--- src/rtl/serial_adder_ctrl_if.sv ---
// Handshake/data bundle between an operand source and the serial adder.
// The source drives start and the operands; the adder returns status and result.
interface serial_adder_ctrl_if #(
  parameter int W = 8
) ();
  logic         start;
  logic [W-1:0] op_a;
  logic [W-1:0] op_b;
  logic         busy;
  logic         done;
  logic [W-1:0] sum;
  logic         cout;

  modport master (
    output start, op_a, op_b,
    input  busy, done, sum, cout
  );

  modport slave (
    input  start, op_a, op_b,
    output busy, done, sum, cout
  );
endinterface

--- src/rtl/serial_adder_ctrl.sv ---
// Bit-serial W-bit adder. Operands are latched on an accepted start and
// shifted LSB-first through a full-adder cell built from two half adders.
// The running carry lives in a flop; the sum is assembled MSB-in in a
// shift register and completion is flagged with a one-cycle done pulse.

module half_adder (
  input  logic a,
  input  logic b,
  output logic s,
  output logic c
);
  assign s = a ^ b;
  assign c = a & b;
endmodule

// state | meaning
// IDLE  | waiting for start; result outputs hold the last sum/cout
// SHIFT | W edges of bit-serial add, then one terminal-count cycle
// DONE  | one-cycle done pulse; start here is accepted back-to-back
module serial_adder_ctrl #(
  parameter int W = 8
) (
  input  logic                clk,
  input  logic                rst_n,
  serial_adder_ctrl_if.slave  bus
);
  localparam int            CW       = $clog2(W) + 1;
  localparam logic [CW-1:0] CNT_LAST = CW'(W);
  localparam logic [CW-1:0] CNT_PEN  = CW'(W - 1);

  typedef enum logic [1:0] {
    IDLE  = 2'd0,
    SHIFT = 2'd1,
    DONE  = 2'd2
  } state_t;

  state_t        state;
  state_t        state_nxt;
  logic          load;
  logic          shift;
  logic [W-1:0]  a_sr;
  logic [W-1:0]  b_sr;
  logic [W-1:0]  sum_sr;
  logic [W-1:0]  s_msb;
  logic [CW-1:0] cnt;
  logic          carry;
  logic          cout_q;
  logic          busy_q;
  logic          done_q;
  logic          s1;
  logic          c1;
  logic          s_bit;
  logic          c2;
  logic          carry_nxt;

  half_adder u_ha1 (.a(a_sr[0]), .b(b_sr[0]), .s(s1),    .c(c1));
  half_adder u_ha2 (.a(s1),      .b(carry),   .s(s_bit), .c(c2));

  assign carry_nxt = c1 | c2;

  // Place the new sum bit at the MSB position; written this way so W=1 needs no special slice.
  always_comb begin
    s_msb        = '0;
    s_msb[W-1]   = s_bit;
  end

  // State register.
  always_ff @(posedge clk or negedge rst_n) begin
    if (!rst_n) begin
      state <= IDLE;
    end else begin
      state <= state_nxt;
    end
  end

  // Next-state and datapath enables. The cycle after the W-th shift edge
  // is the terminal-count cycle: no shift, just the move to DONE.
  always_comb begin
    state_nxt = state;
    load      = 1'b0;
    shift     = 1'b0;
    case (state)
      IDLE: begin
        if (bus.start) begin
          load      = 1'b1;
          state_nxt = SHIFT;
        end
      end
      SHIFT: begin
        if (cnt == CNT_LAST) begin
          state_nxt = DONE;
        end else begin
          shift = 1'b1;
        end
      end
      DONE: begin
        if (bus.start) begin
          load      = 1'b1;
          state_nxt = SHIFT;
        end else begin
          state_nxt = IDLE;
        end
      end
      default: state_nxt = IDLE;
    endcase
  end

  // Operand shifters, carry flop, bit counter and sum assembly.
  always_ff @(posedge clk or negedge rst_n) begin
    if (!rst_n) begin
      a_sr   <= '0;
      b_sr   <= '0;
      sum_sr <= '0;
      cnt    <= '0;
      carry  <= 1'b0;
      cout_q <= 1'b0;
    end else if (load) begin
      a_sr   <= bus.op_a;
      b_sr   <= bus.op_b;
      sum_sr <= '0;
      cnt    <= '0;
      carry  <= 1'b0;
      cout_q <= 1'b0;
    end else if (shift) begin
      a_sr   <= a_sr >> 1;
      b_sr   <= b_sr >> 1;
      sum_sr <= (sum_sr >> 1) | s_msb;
      cnt    <= cnt + 1'b1;
      carry  <= carry_nxt;
      if (cnt == CNT_PEN) begin
        cout_q <= carry_nxt;
      end
    end
  end

  // Status flags registered from the next state so outputs come straight off flops.
  always_ff @(posedge clk or negedge rst_n) begin
    if (!rst_n) begin
      busy_q <= 1'b0;
      done_q <= 1'b0;
    end else begin
      busy_q <= (state_nxt == SHIFT);
      done_q <= (state_nxt == DONE);
    end
  end

  assign bus.busy = busy_q;
  assign bus.done = done_q;
  assign bus.sum  = sum_sr;
  assign bus.cout = cout_q;

endmodule

--- src/flat_wrapper.sv ---
// flat-port wrapper written by rule: the top's interface ports become plain ports
module serial_adder_ctrl_flat 
#(
  parameter int W = 8
)
  (clk, rst_n, bus_start, bus_op_a, bus_op_b, bus_busy, bus_done, bus_sum, bus_cout);
  serial_adder_ctrl_if #(.W(W)) bus_i ();
  input  logic clk;
  input  logic rst_n;
  input wire logic [$bits(bus_i.start)-1:0] bus_start;
  input wire logic [$bits(bus_i.op_a)-1:0] bus_op_a;
  input wire logic [$bits(bus_i.op_b)-1:0] bus_op_b;
  output wire logic [$bits(bus_i.busy)-1:0] bus_busy;
  output wire logic [$bits(bus_i.done)-1:0] bus_done;
  output wire logic [$bits(bus_i.sum)-1:0] bus_sum;
  output wire logic [$bits(bus_i.cout)-1:0] bus_cout;
  assign bus_i.start = bus_start;
  assign bus_i.op_a = bus_op_a;
  assign bus_i.op_b = bus_op_b;
  assign bus_busy = bus_i.busy;
  assign bus_done = bus_i.done;
  assign bus_sum = bus_i.sum;
  assign bus_cout = bus_i.cout;
  serial_adder_ctrl #(.W(W)) u_core (.clk(clk), .rst_n(rst_n), .bus(bus_i));
endmodule
--- config.mk ---
export PLATFORM = asap7
export DESIGN_NAME = serial_adder_ctrl_flat
export DESIGN_NICKNAME = d
export VERILOG_FILES = /design/src/rtl/serial_adder_ctrl_if.sv /design/src/rtl/serial_adder_ctrl.sv /design/src/flat_wrapper.sv
export SDC_FILE = /design/constraint.sdc
export NUM_CORES = 1
export LEC_CHECK = 0
export BUFFER_PORTS_ARGS = -buffer_cell BUFx3_ASAP7_75t_R
export CAP_MARGIN = 25
export CORE_ASPECT_RATIO = 0.8
export CORE_MARGIN = 2
export CORE_UTILIZATION = 35
export CORNER = WC
export CTS_CLUSTER_SIZE = 40
export DETAILED_ROUTE_END_ITERATION = 16
export HOLD_SLACK_MARGIN = 3.0
export PLACE_DENSITY = 0.65
export SETUP_SLACK_MARGIN = 5.0
export SLEW_MARGIN = 5
export SYNTH_ARGS = -nofsm -noshare
export SYNTH_HDL_FRONTEND = slang
export SYNTH_SLANG_ARGS = --single-unit
--- constraint.sdc ---
# times in ps, capacitances in fF
create_clock -name clk -period 452 [get_ports clk]
set_input_delay 22.6 -clock clk [delete_from_list [all_inputs] [get_ports clk]]
set_output_delay 22.6 -clock clk [all_outputs]
set_load 1 [all_outputs]
==> results.yml, run 1 <==
cts:
  cts_root_buf: "BUFx2"
  cts_tree: "built"
  insertion_delay_ps: 77
  h-tree-depth: 2
  cts_buffer_depth: 2
  cts.sinks: 32
  cts_made_buffers: 5
  clkSlewWorstSetupHoldPaths_ps: 46
sta:
  fin_setup_tns_ps: 0
  timing.final.hold_violations: 0
  finalSetupViolations: 0
  tightest_slew_ps: 214
  finalCritPeriodShare: 0.965
  min_period_ps: 436
  hold_ws_ps: 16.2
  fmax_mhz: 2290
  rsz0062_at_grt: "false"
  drv_slew: 0
  worst_slew_margin_rel: 0.331
  clock_skew_ps: 8.00
synth:
  async_flop_share: 1.00
  syn-cell-area_um2: 26.7
  synth_area_per_cell_um2: 0.140
  ys_types: 30
  synth_warnings: 1
  synth-seq-cells: 32
  yosysSeqAreaShare: 0.454
  syn_inst: 191
  synthFlopType: "DFFASRHQNx1"
floorplan:
  start_util: 0.364
  io_pins: 30
  core_area_um2: 73.5
  dieHeight_um: 11.8
  die-area_um2: 163
  rows: 28
  die_x_um: 13.8
drt:
  first_pass_iters: 2
  postRouteAntennaNets: 0
  drc: 0
  drtIter0Drc: 66
  via_count: 1834
  wire_per_inst_um: 1.67
  via_per_inst: 6.09
  wl_um: 504
placed_design:
  place_hpwl_um: 358
  port_buffers: 29
  place_inst: 278
  place_area_um2: 29.7
  place_congestion: 0.514
critical_path:
  ff2ff_setup_slack_ps: 16
  r2r-end: "u_core.carry$_DFFE_PN0P_"
  crit_arrival_ps: 485
  reg2reg_from: "u_core.cnt[0]$_DFFE_PN0P_"
  startpoint: "u_core.cnt[0]$_DFFE_PN0P_"
  critPathCaptureType: "flop"
  setup.worst_path.end: "u_core.carry$_DFFE_PN0P_"
  reg2regPathDepth: 4
  crit_path_start_kind: "flop"
  crit_required_ps: 501
  critPathKind: "flop to flop"
  crit_fanout: 25
layout:
  fillCellCount: 401
  final_core_util: 0.428
  drive_above_1_share: 0.420
  final_cells: 301
  diodes: 0
  final_area_um2: 31.5
  area_growth_syn_to_layout_pct: 17.7
  nets: 264
grt:
  grt_usage: 0.0379
  grt_max_degree: 33
  grt_pass1_vias: 1665
  gr-total-overflow: 0
  grt_pass1_wl_um: 811
hold_path:
  hp-class: "input port to flop"
power:
  power_density_nw_per_um2: 11200
  power.leakage_nw: 281
  peakVddDrop_mv: 2.69
run:
  drv_cap: 0
outcome:
  outcome: "finished, final reports clean"
## cells in the final DEF, fill, tap and decap left out
| cell | count |
|---|---|
| NAND2x1 | 5 |
| INVx2 | 3 |
| AO21x1 | 13 |
| AND2x2 | 6 |
| OR4x2 | 1 |
| AO221x1 | 5 |
| AOI21x1 | 1 |
| AND5x1 | 1 |
| AND2x4 | 1 |
| INVx3 | 1 |
| OR2x4 | 3 |
| XNOR2x2 | 1 |
| DFFASRHQNx1 | 32 |
| OR2x2 | 7 |
| AND3x1 | 5 |
| BUFx2 | 25 |
| BUFx3 | 29 |
| BUFx10 | 1 |
| TIEHIx1 | 32 |
| AO32x1 | 2 |
| NOR2x1 | 3 |
| OR4x1 | 1 |
| FAx1 | 1 |
| OR3x1 | 4 |
| AOI221x1 | 4 |
| OA211x2 | 20 |
| INVx1 | 32 |
| NAND2x2 | 1 |
| OAI21x1 | 1 |
| AO221x2 | 4 |
## area by class of cell
class,count,area [um2],share of cell area
sequential,32,12.1,0.386
multi-input combinational,90,10.1,0.321
timing repair buffer,48,3.92,0.125
tap,56,1.63,0.0519
inverter,35,1.57,0.0500
tie,32,1.40,0.0445
clock buffer,7,0.642,0.0204
clock inverter,1,0.0729,0.00232
## cell usage after synthesis, types with 2 or more instances
master | number | area share
OA211x2 | 20 | 0.087
BUFx6f | 5 | 0.027
AO221x2 | 4 | 0.024
AO221x1 | 5 | 0.027
BUFx3 | 6 | 0.020
INVx2 | 3 | 0.0065
AO21x1 | 13 | 0.043
DFFASRHQNx1 | 32 | 0.45
OR2x4 | 3 | 0.013
BUFx2 | 21 | 0.057
OR2x2 | 7 | 0.023
INVx1 | 32 | 0.052
NOR2x1 | 3 | 0.0098
AND2x2 | 6 | 0.020
OR3x1 | 4 | 0.013
NAND2x1 | 5 | 0.016
AOI221x1 | 4 | 0.031
AND3x1 | 5 | 0.016
AO32x1 | 2 | 0.0087
## how the worst min path moves through the flow
stage | start | endpoint | cells after the start
floorplan | rst_n | u_core.a_sr[0]$_DFFE_PN0P_ | 0
global placement | rst_n | u_core.bus.sum[3]$_DFFE_PN0P_ | 1
detailed placement | rst_n | u_core.bus.sum[3]$_DFFE_PN0P_ | 1
CTS | bus_start | u_core.cnt[2]$_DFFE_PN0P_ | 4
global route | bus_start | u_core.b_sr[7]$_DFFE_PN0P_ | 3
finish | bus_start | u_core.cnt[2]$_DFFE_PN0P_ | 4
## what timing repair did
action,CTS,global route
setup buffers,0,0
resized for setup,0,0
setup endpoints to repair,0,6
endpoints found under the hold margin,39,0
hold buffers,15,0
## report_power, final
group	total [W]	switching, W	internal, W	leakage (nW)
logic	0.000183	0.0000827	0.000100	193
registers	0.000130	0.0000167	0.000113	76.3
clock network	0.0000414	0.0000230	0.0000185	11.0
## per-stage QoR
stage | total power [W] | setup slack [ps]
2_1_floorplan | 0.000331 | 59.5
3_5_place_dp | 0.000313 | 24.0
5_1_grt | 0.000368 | 5.99
3_3_place_gp | 0.000311 | 26.9
4_1_cts | 0.000355 | 20.1
6_report | 0.000354 | 15.7
## state kept, by name (all words and copies together), names as in the netlist
name and count:
u_core.carry 1, u_core.bus.busy 1, u_core.a_sr 8, u_core.b_sr 8, u_core.cnt 4, u_core.bus.sum 8
u_core.bus.done 1, u_core.bus.cout 1
## metal layers
layer,track usage,share of wire,wire (um),vias up
M3,0.0669,0.44,222,90
M4,0.0152,0.067,34,24
M7,0,0,0,-
M5,0.0140,0.054,27,0
M1,-,-,-,691
M6,0,0,0,0
M2,0.0897,0.43,219,1029
## cells by family after synthesis
family                     count (synthesis)  share of synthesized area
xor gates and xnor gates                   1                    0.00600
other                                      1                    0.00164
and+or+nand+nor                           38                      0.135
AOI/OAI and AO/OA                         50                      0.229
DFF                                       32                      0.454
buffers and inverters                     68                      0.167
adders and majority gates                  1                    0.00763
## critical path, cell delays in order (launching register included)
cell and delay, ps:
DFFASRHQNx1 121, INVx2 22, OR4x2 104, NAND2x2 92, OA211x2 66
Note: power is estimated with default switching activity, not from simulation.
==> inputs of run 2 (changes only) <==
- ABC_AREA: default -> 1
- PLACE_DENSITY: 0.65 -> 0.64
==> run 2 against run 1 <==
Effect of this change:
- via count up 14%
- sequential power decreased by 10%
- critical path depth grew 1
- hold slack got worse by 5.0 ps
- clock skew fell by 3.9 ps
- first-iteration DRC count up 4.5%
- utilization is 1.3 points higher
- sequential cell count unchanged
- maximum frequency increased by 12%
- synthesized cell count grew 26%
- register-to-register slack improved by 46 ps
- setup slack improved by 46 ps
- largest cell class is now multi-input combinational cells
==> results.yml, run 2 <==
outcome:
  outcome: "finished, final reports clean"
cts:
  cts_tree: "built"
  cts_buffer_depth: 2
  h-tree-depth: 2
  clkSlewWorstSetupHoldPaths_ps: 32
  cts_made_buffers: 5
  cts_root_buf: "BUFx4"
  insertion_delay_ps: 78
  cts.sinks: 32
  ctsResizeCount: 0
drt:
  first_pass_iters: 3
  postRouteAntennaNets: 0
  via_count: 2095
  drc: 0
  drtIter0Drc: 69
  via_per_inst: 5.41
  wire_per_inst_um: 1.45
  wl_um: 560
placed_design:
  place_congestion: 0.523
  place_hpwl_um: 420
  port_buffers: 29
  place_area_um2: 36.8
power:
  power_density_nw_per_um2: 9920
  total_power_w: 0.000390
  power.share.switching: 0.455
  p_sw_w: 0.000177
  power.leakage_nw: 389
  p_seq_frac: 0.300
  comb_power_share: 0.550
  peakVddDrop_mv: 4.49
  p_clk_frac: 0.151
  internal_power_w: 0.000212
sta:
  timing.final.hold_violations: 0
  rsz0062_at_grt: "false"
  finalSetupViolations: 0
  hold_ws_ps: 11.2
  worst_slew_margin_rel: 0.313
  fmax_mhz: 2560
  clock_skew_ps: 4.15
  finalCritPeriodShare: 0.864
  drv_slew: 0
  min_period_ps: 391
  tightest_slew_ps: 220
  fin_setup_tns_ps: 0
synth:
  ys_types: 21
  synth.area.top_cells: "DFFASRHQNx1, OAI21x1, NAND3x1"
  synthDominantCellAreaShare: 0.376
  post-synth-top-count-cell: "INVx1"
  synthFlopType: "DFFASRHQNx1"
  synth_area_per_cell_um2: 0.134
  syn-cell-area_um2: 32.3
  synth-seq-cells: 32
  async_flop_share: 1.00
  yosysSeqAreaShare: 0.376
  synth_top_area_cell: "DFFASRHQNx1"
  synth_warnings: 1
  yosys-top-cells-count: "INVx1, OAI21x1, DFFASRHQNx1"
  syn_inst: 241
critical_path:
  crit_chain: "NOR2x2 > OAI21x1 > BUFx5 > NAND3x1 > NAND2x2"
  slowest_delay_ps: 140
  crit_fanout: 17
  cp_num_buf_inv: 1
  crit_arrival_ps: 441
  crit_path_start_kind: "flop"
  r2r-end: "u_core.a_sr[5]$_DFFE_PN0P_"
  crit_required_ps: 502
  slowest_stage: "DFFASRHQNx1"
  crit_family: "flip-flops"
  reg2regPathDepth: 5
  ff2ff_setup_slack_ps: 61
  critPathCaptureType: "flop"
  critPathKind: "flop to flop"
  reg2reg_from: "u_core.bus.busy$_DFF_PN0_"
run:
  drv_cap: 0
layout:
  fillCellCount: 475
  final_core_util: 0.441
  diodes: 0
  area_growth_syn_to_layout_pct: 21.8
  drive_above_1_share: 0.286
  multi_input_comb_area_um2: 15.1
  layout_common_cells: "INVx1, OAI21x1, DFFASRHQNx1, TIEHIx1, BUFx3"
  ff_latch_area_um2: 12.1
  nets: 344
  mostFrequentLayoutCell: "INVx1"
  final_area_um2: 39.3
floorplan:
  start_util: 0.363
  io_pins: 30
  dieHeight_um: 12.6
  die-area_um2: 186
  rows: 31
  die_x_um: 14.7
  core_area_um2: 89.0
grt:
  grt_pass1_wl_um: 976
  grt_usage: 0.0392
  gr-total-overflow: 0
  grt_max_degree: 33
  grt_pass1_vias: 2024
hold_path:
  hp-class: "input port to flop"
  hold_end: "u_core.b_sr[5]$_DFFE_PN0P_"
  hold_depth: 6
  min_from: "bus_op_b[5]"
[run 2: cell types whose count changed in the layout (fill, tap and decap cells not counted), moves of 5 or more]
| cell | before | now |
|---|---|---|
| BUFx4 | 0 | 5 |
| AO221x1 | 5 | 0 |
| OA211x2 | 20 | 0 |
| AOI21x1 | 1 | 17 |
| AO21x1 | 13 | 2 |
| INVx1 | 32 | 56 |
| OAI21x1 | 1 | 44 |
| OR2x2 | 7 | 0 |
| NAND3x1 | 0 | 16 |
| NAND2x2 | 1 | 8 |
| NAND2x1 | 5 | 26 |
[run 2: routing by layer]
metal | global-route usage | vias up | routed length, um
M1 | - | 858 | -
M2 | 0.0988 | 1132 | 253
M3 | 0.0681 | 85 | 248
M4 | 0.0156 | 20 | 42
M5 | 0.0101 | 0 | 16
M6 | 0 | 0 | 0
M7 | 0 | - | 0
[run 2: worst reg2reg max path, stage delays in order, from the launching register on]
cell and delay, ps:
DFFASRHQNx1 140, NOR2x2 49, OAI21x1 34, BUFx5 75
NAND3x1 41, NAND2x2 24
[run 2: kinds of logic after synthesis]
family,synth area share
AOI/OAI and AO/OA,0.229
buffers and inverters,0.154
DFF,0.376
and+or+nand+nor,0.234
other,0.00136
adders and majority gates,0.00632
[run 2: repair_timing]
item                                   in CTS  in global routing
endpoints found under the hold margin      48                  0
hold buffers                               20                  0
setup buffers                               0                  0
[run 2: how the worst max path moves through the flow]
| stage | start | to | slack, ps | cells past startpoint |
|---|---|---|---|---|
| 6_report | u_core.bus.busy$_DFF_PN0_ | u_core.a_sr[5]$_DFFE_PN0P_ | 61 | 5 |
| 5_1_grt | u_core.bus.busy$_DFF_PN0_ | u_core.b_sr[4]$_DFFE_PN0P_ | 51 | 4 |
| 4_1_cts | u_core.bus.busy$_DFF_PN0_ | u_core.b_sr[4]$_DFFE_PN0P_ | 60 | 4 |
| 3_5_place_dp | u_core.bus.busy$_DFF_PN0_ | u_core.b_sr[4]$_DFFE_PN0P_ | 62 | 4 |
| 3_3_place_gp | u_core.bus.busy$_DFF_PN0_ | u_core.b_sr[5]$_DFFE_PN0P_ | 67 | 4 |
| 2_1_floorplan | u_core.cnt[3]$_DFFE_PN0P_ | u_core.b_sr[2]$_DFFE_PN0P_ | 106 | 7 |
[run 2: through the flow]
step	setup slack, ps	instances
6_report	61.3	387
5_1_grt	50.5	387
4_1_cts	60.3	387
3_5_place_dp	62.5	359
3_3_place_gp	67.2	359
2_1_floorplan	106	272
[run 2: area by class of cell]
cell class                 count  share of cell area
clock buffer                   8              0.0278
multi-input combinational    132               0.385
timing repair buffer          60               0.125
sequential                    32               0.309
inverter                      61              0.0712
tap                           62              0.0460
tie                           32              0.0356
[run 2: power groups by stage]
| stage | logic, W | clock network [W] | registers (W) |
|---|---|---|---|
| 6_report | 0.000214 | 0.0000587 | 0.000117 |
| 5_1_grt | 0.000230 | 0.0000619 | 0.000119 |
| 4_1_cts | 0.000218 | 0.0000591 | 0.000117 |
| 3_5_place_dp | 0.000215 | 0 | 0.000118 |
| 3_3_place_gp | 0.000213 | 0 | 0.000119 |
| 2_1_floorplan | 0.000207 | 0 | 0.000115 |
==> inputs of run 3 (changes only) <==
- PLACE_DENSITY: 0.64 -> 0.65
- SYNTH_HIERARCHICAL: default -> 1
- SYNTH_MINIMUM_KEEP_SIZE: default -> 0
==> run 3 against run 2 <==
Effect of this change:
- utilization grew 1.7 points
- combinational power decreased by 4%
- critical path type unchanged
- via count decreased by 6.2%
- maximum frequency fell by 5.7%
- cell count fell by 10%
- clock skew grew 3.6 ps
- critical path depth is 1 lower
- clock power decreased by 25%
- register-to-register slack got worse by 23 ps
- cell area fell by 7.4%
- synthesized cell count down 14%
==> results.yml, run 3 <==
cts:
  h-tree-depth: 2
  cts.sinks: 32
  cts_buffer_depth: 2
  post-cts-setup-buffers: 0
  ctsResizeCount: 0
  cts_tree: "built"
  insertion_delay_ps: 77
  cts_root_buf: "BUFx2"
  cts_made_buffers: 5
  clkSlewWorstSetupHoldPaths_ps: 52
  ctsHoldBuffers: 20
critical_path:
  crit_fanout: 24
  startpoint: "u_core/bus.busy$_DFF_PN0_"
  crit_required_ps: 495
  setup.worst_path.end: "u_core/b_sr[7]$_DFFE_PN0P_"
  crit_cells: 4
  r2r-end: "u_core/b_sr[7]$_DFFE_PN0P_"
  reg2regPathDepth: 4
  crit_family: "flip-flops"
  slowest_delay_ps: 143
  ff2ff_setup_slack_ps: 38
  crit_arrival_ps: 457
  slowest_stage: "DFFASRHQNx1"
  crit_chain: "NAND2x2 > BUFx3 > NAND2x2 > OAI21x1"
  critPathKind: "flop to flop"
  cp_num_buf_inv: 1
  crit_top_cell: "NAND2x2"
  crit_path_start_kind: "flop"
  critPathCaptureType: "flop"
  reg2reg_from: "u_core/bus.busy$_DFF_PN0_"
layout:
  area_growth_syn_to_layout_pct: 24.4
  final_core_util: 0.458
  diodes: 0
  mostFrequentLayoutCell: "OAI21x1"
  drive_above_1_share: 0.284
  nets: 307
  layout_common_cells: "OAI21x1, BUFx3, INVx1, DFFASRHQNx1, TIEHIx1"
drt:
  drc: 0
  first_pass_iters: 2
  via_count: 1966
  postRouteAntennaNets: 0
  via_per_inst: 5.67
  wl_um: 538
  wire_per_inst_um: 1.55
  drtIter0Drc: 44
floorplan:
  rows: 29
  io_pins: 30
  start_util: 0.368
  die-area_um2: 173
  dieHeight_um: 12.2
  die_x_um: 14.2
  core_area_um2: 79.5
grt:
  grt_max_degree: 33
  grt_pass1_wl_um: 904
  grt_usage: 0.0397
  grt_pass1_vias: 1814
  gr-total-overflow: 0
hold_path:
  hp-class: "input port to flop"
synth:
  synth-seq-cells: 32
  ys_types: 23
  syn_inst: 207
  synthFlopType: "DFFASRHQNx1"
  synth_warnings: 35
  synth_top_area_cell: "DFFASRHQNx1"
  yosysSeqAreaShare: 0.414
  synthDominantCellAreaShare: 0.414
  synth_area_per_cell_um2: 0.141
  yosys-top-cells-count: "OAI21x1, DFFASRHQNx1, INVx1"
  syn-cell-area_um2: 29.3
  synth.area.top_cells: "DFFASRHQNx1, OAI21x1, NAND3x1"
  async_flop_share: 1.00
  post-synth-top-count-cell: "OAI21x1"
power:
  power_density_nw_per_um2: 10300
  peakVddDrop_mv: 2.79
  total_power_w: 0.000373
  power.leakage_nw: 346
sta:
  min_period_ps: 414
  clock_skew_ps: 7.75
  finalSetupViolations: 0
  fmax_mhz: 2410
  worst_slew_margin_rel: 0.333
  finalCritPeriodShare: 0.916
  tightest_slew_ps: 213
  drv_slew: 0
  rsz0062_at_grt: "false"
  timing.final.hold_violations: 0
  fin_setup_tns_ps: 0
placed_design:
  place_hpwl_um: 392
  place_congestion: 0.528
  port_buffers: 29
run:
  drv_cap: 0
outcome:
  outcome: "finished, final reports clean"
## run 3: cell count changes after synthesis, moves of 2 or more
cell	change
AND3x1	+5
AOI21x1	-6
BUFx12f	-4
BUFx2	+2
INVx1	-24
INVx2	-3
NAND2x1	+2
NAND2x2	-6
NOR2x1	+3
OAI21x1	-8
XOR2x1	+2
## run 3: cell type report
cell class / instances / area [um2]
clock inverter: 1 / 0.0729
multi-input combinational: 126 / 14.2
inverter: 34 / 1.55
tap: 58 / 1.69
timing repair buffer: 57 / 4.69
tie: 32 / 1.40
clock buffer: 7 / 0.714
fill: 408 / 43.1
sequential: 32 / 12.1
## run 3: cell families (layout without fill, tap and decap cells)
logic type,after synthesis,after routing,synth area share
xor+xnor,2,2,0.0120
other cells,1,32,0.00149
simple gates,74,74,0.272
flops,32,32,0.414
buf+inv,48,99,0.101
compound gates,50,50,0.200
## run 3: through the flow
stage / setup WS, ps / instance area (um2) / hold WS, ps / instances
floorplan: 90.7 / 30.6 / -5.65 / 238
global placement: 53.6 / 34.2 / 53.6 / 319
detailed placement: 47.3 / 34.2 / 53.6 / 319
CTS: 38.7 / 36.4 / 7.70 / 347
global route: 22.2 / 36.4 / 4.31 / 347
finish: 37.8 / 36.4 / 8.06 / 347
## run 3: report_power, final
group | switching (W) | internal (W)
clock network | 0.0000229 | 0.0000212
registers | 0.0000243 | 0.0000994
logic | 0.000125 | 0.0000805
total | 0.000172 | 0.000201
## run 3: tightest hold or removal path: cells and delay by family
| family | cells | cell delay, ps |
|---|---|---|
| compound gates | 2 | 24 |
| buf+inv | 2 | 47 |
| simple gates | 1 | 23 |
## run 3: per-layer routing
| metal | up-vias | share of wire | track usage | wire (um) |
|---|---|---|---|---|
| M6 | 0 | 0 | 0 | 0 |
| M2 | 1087 | 0.40 | 0.0943 | 217 |
| M7 | - | 0 | 0 | 0 |
| M5 | 0 | 0.030 | 0.0100 | 16 |
| M4 | 20 | 0.089 | 0.0159 | 48 |
| M1 | 772 | - | - | - |
| M3 | 87 | 0.47 | 0.0733 | 255 |
## run 3: worst min path at each step
stage                      from                            end  slack (ps)  cells past startpoint
floorplan                 rst_n     u_core/a_sr[0]$_DFFE_PN0P_          -6                      0
global placement          rst_n  u_core/bus.sum[0]$_DFFE_PN0P_          54                      1
detailed placement        rst_n     u_core/a_sr[4]$_DFFE_PN0P_          54                      1
CTS                 bus_op_a[4]     u_core/a_sr[4]$_DFFE_PN0P_           8                      5
global route        bus_op_a[4]     u_core/a_sr[4]$_DFFE_PN0P_           4                      5
finish              bus_op_a[4]     u_core/a_sr[4]$_DFFE_PN0P_           8                      5
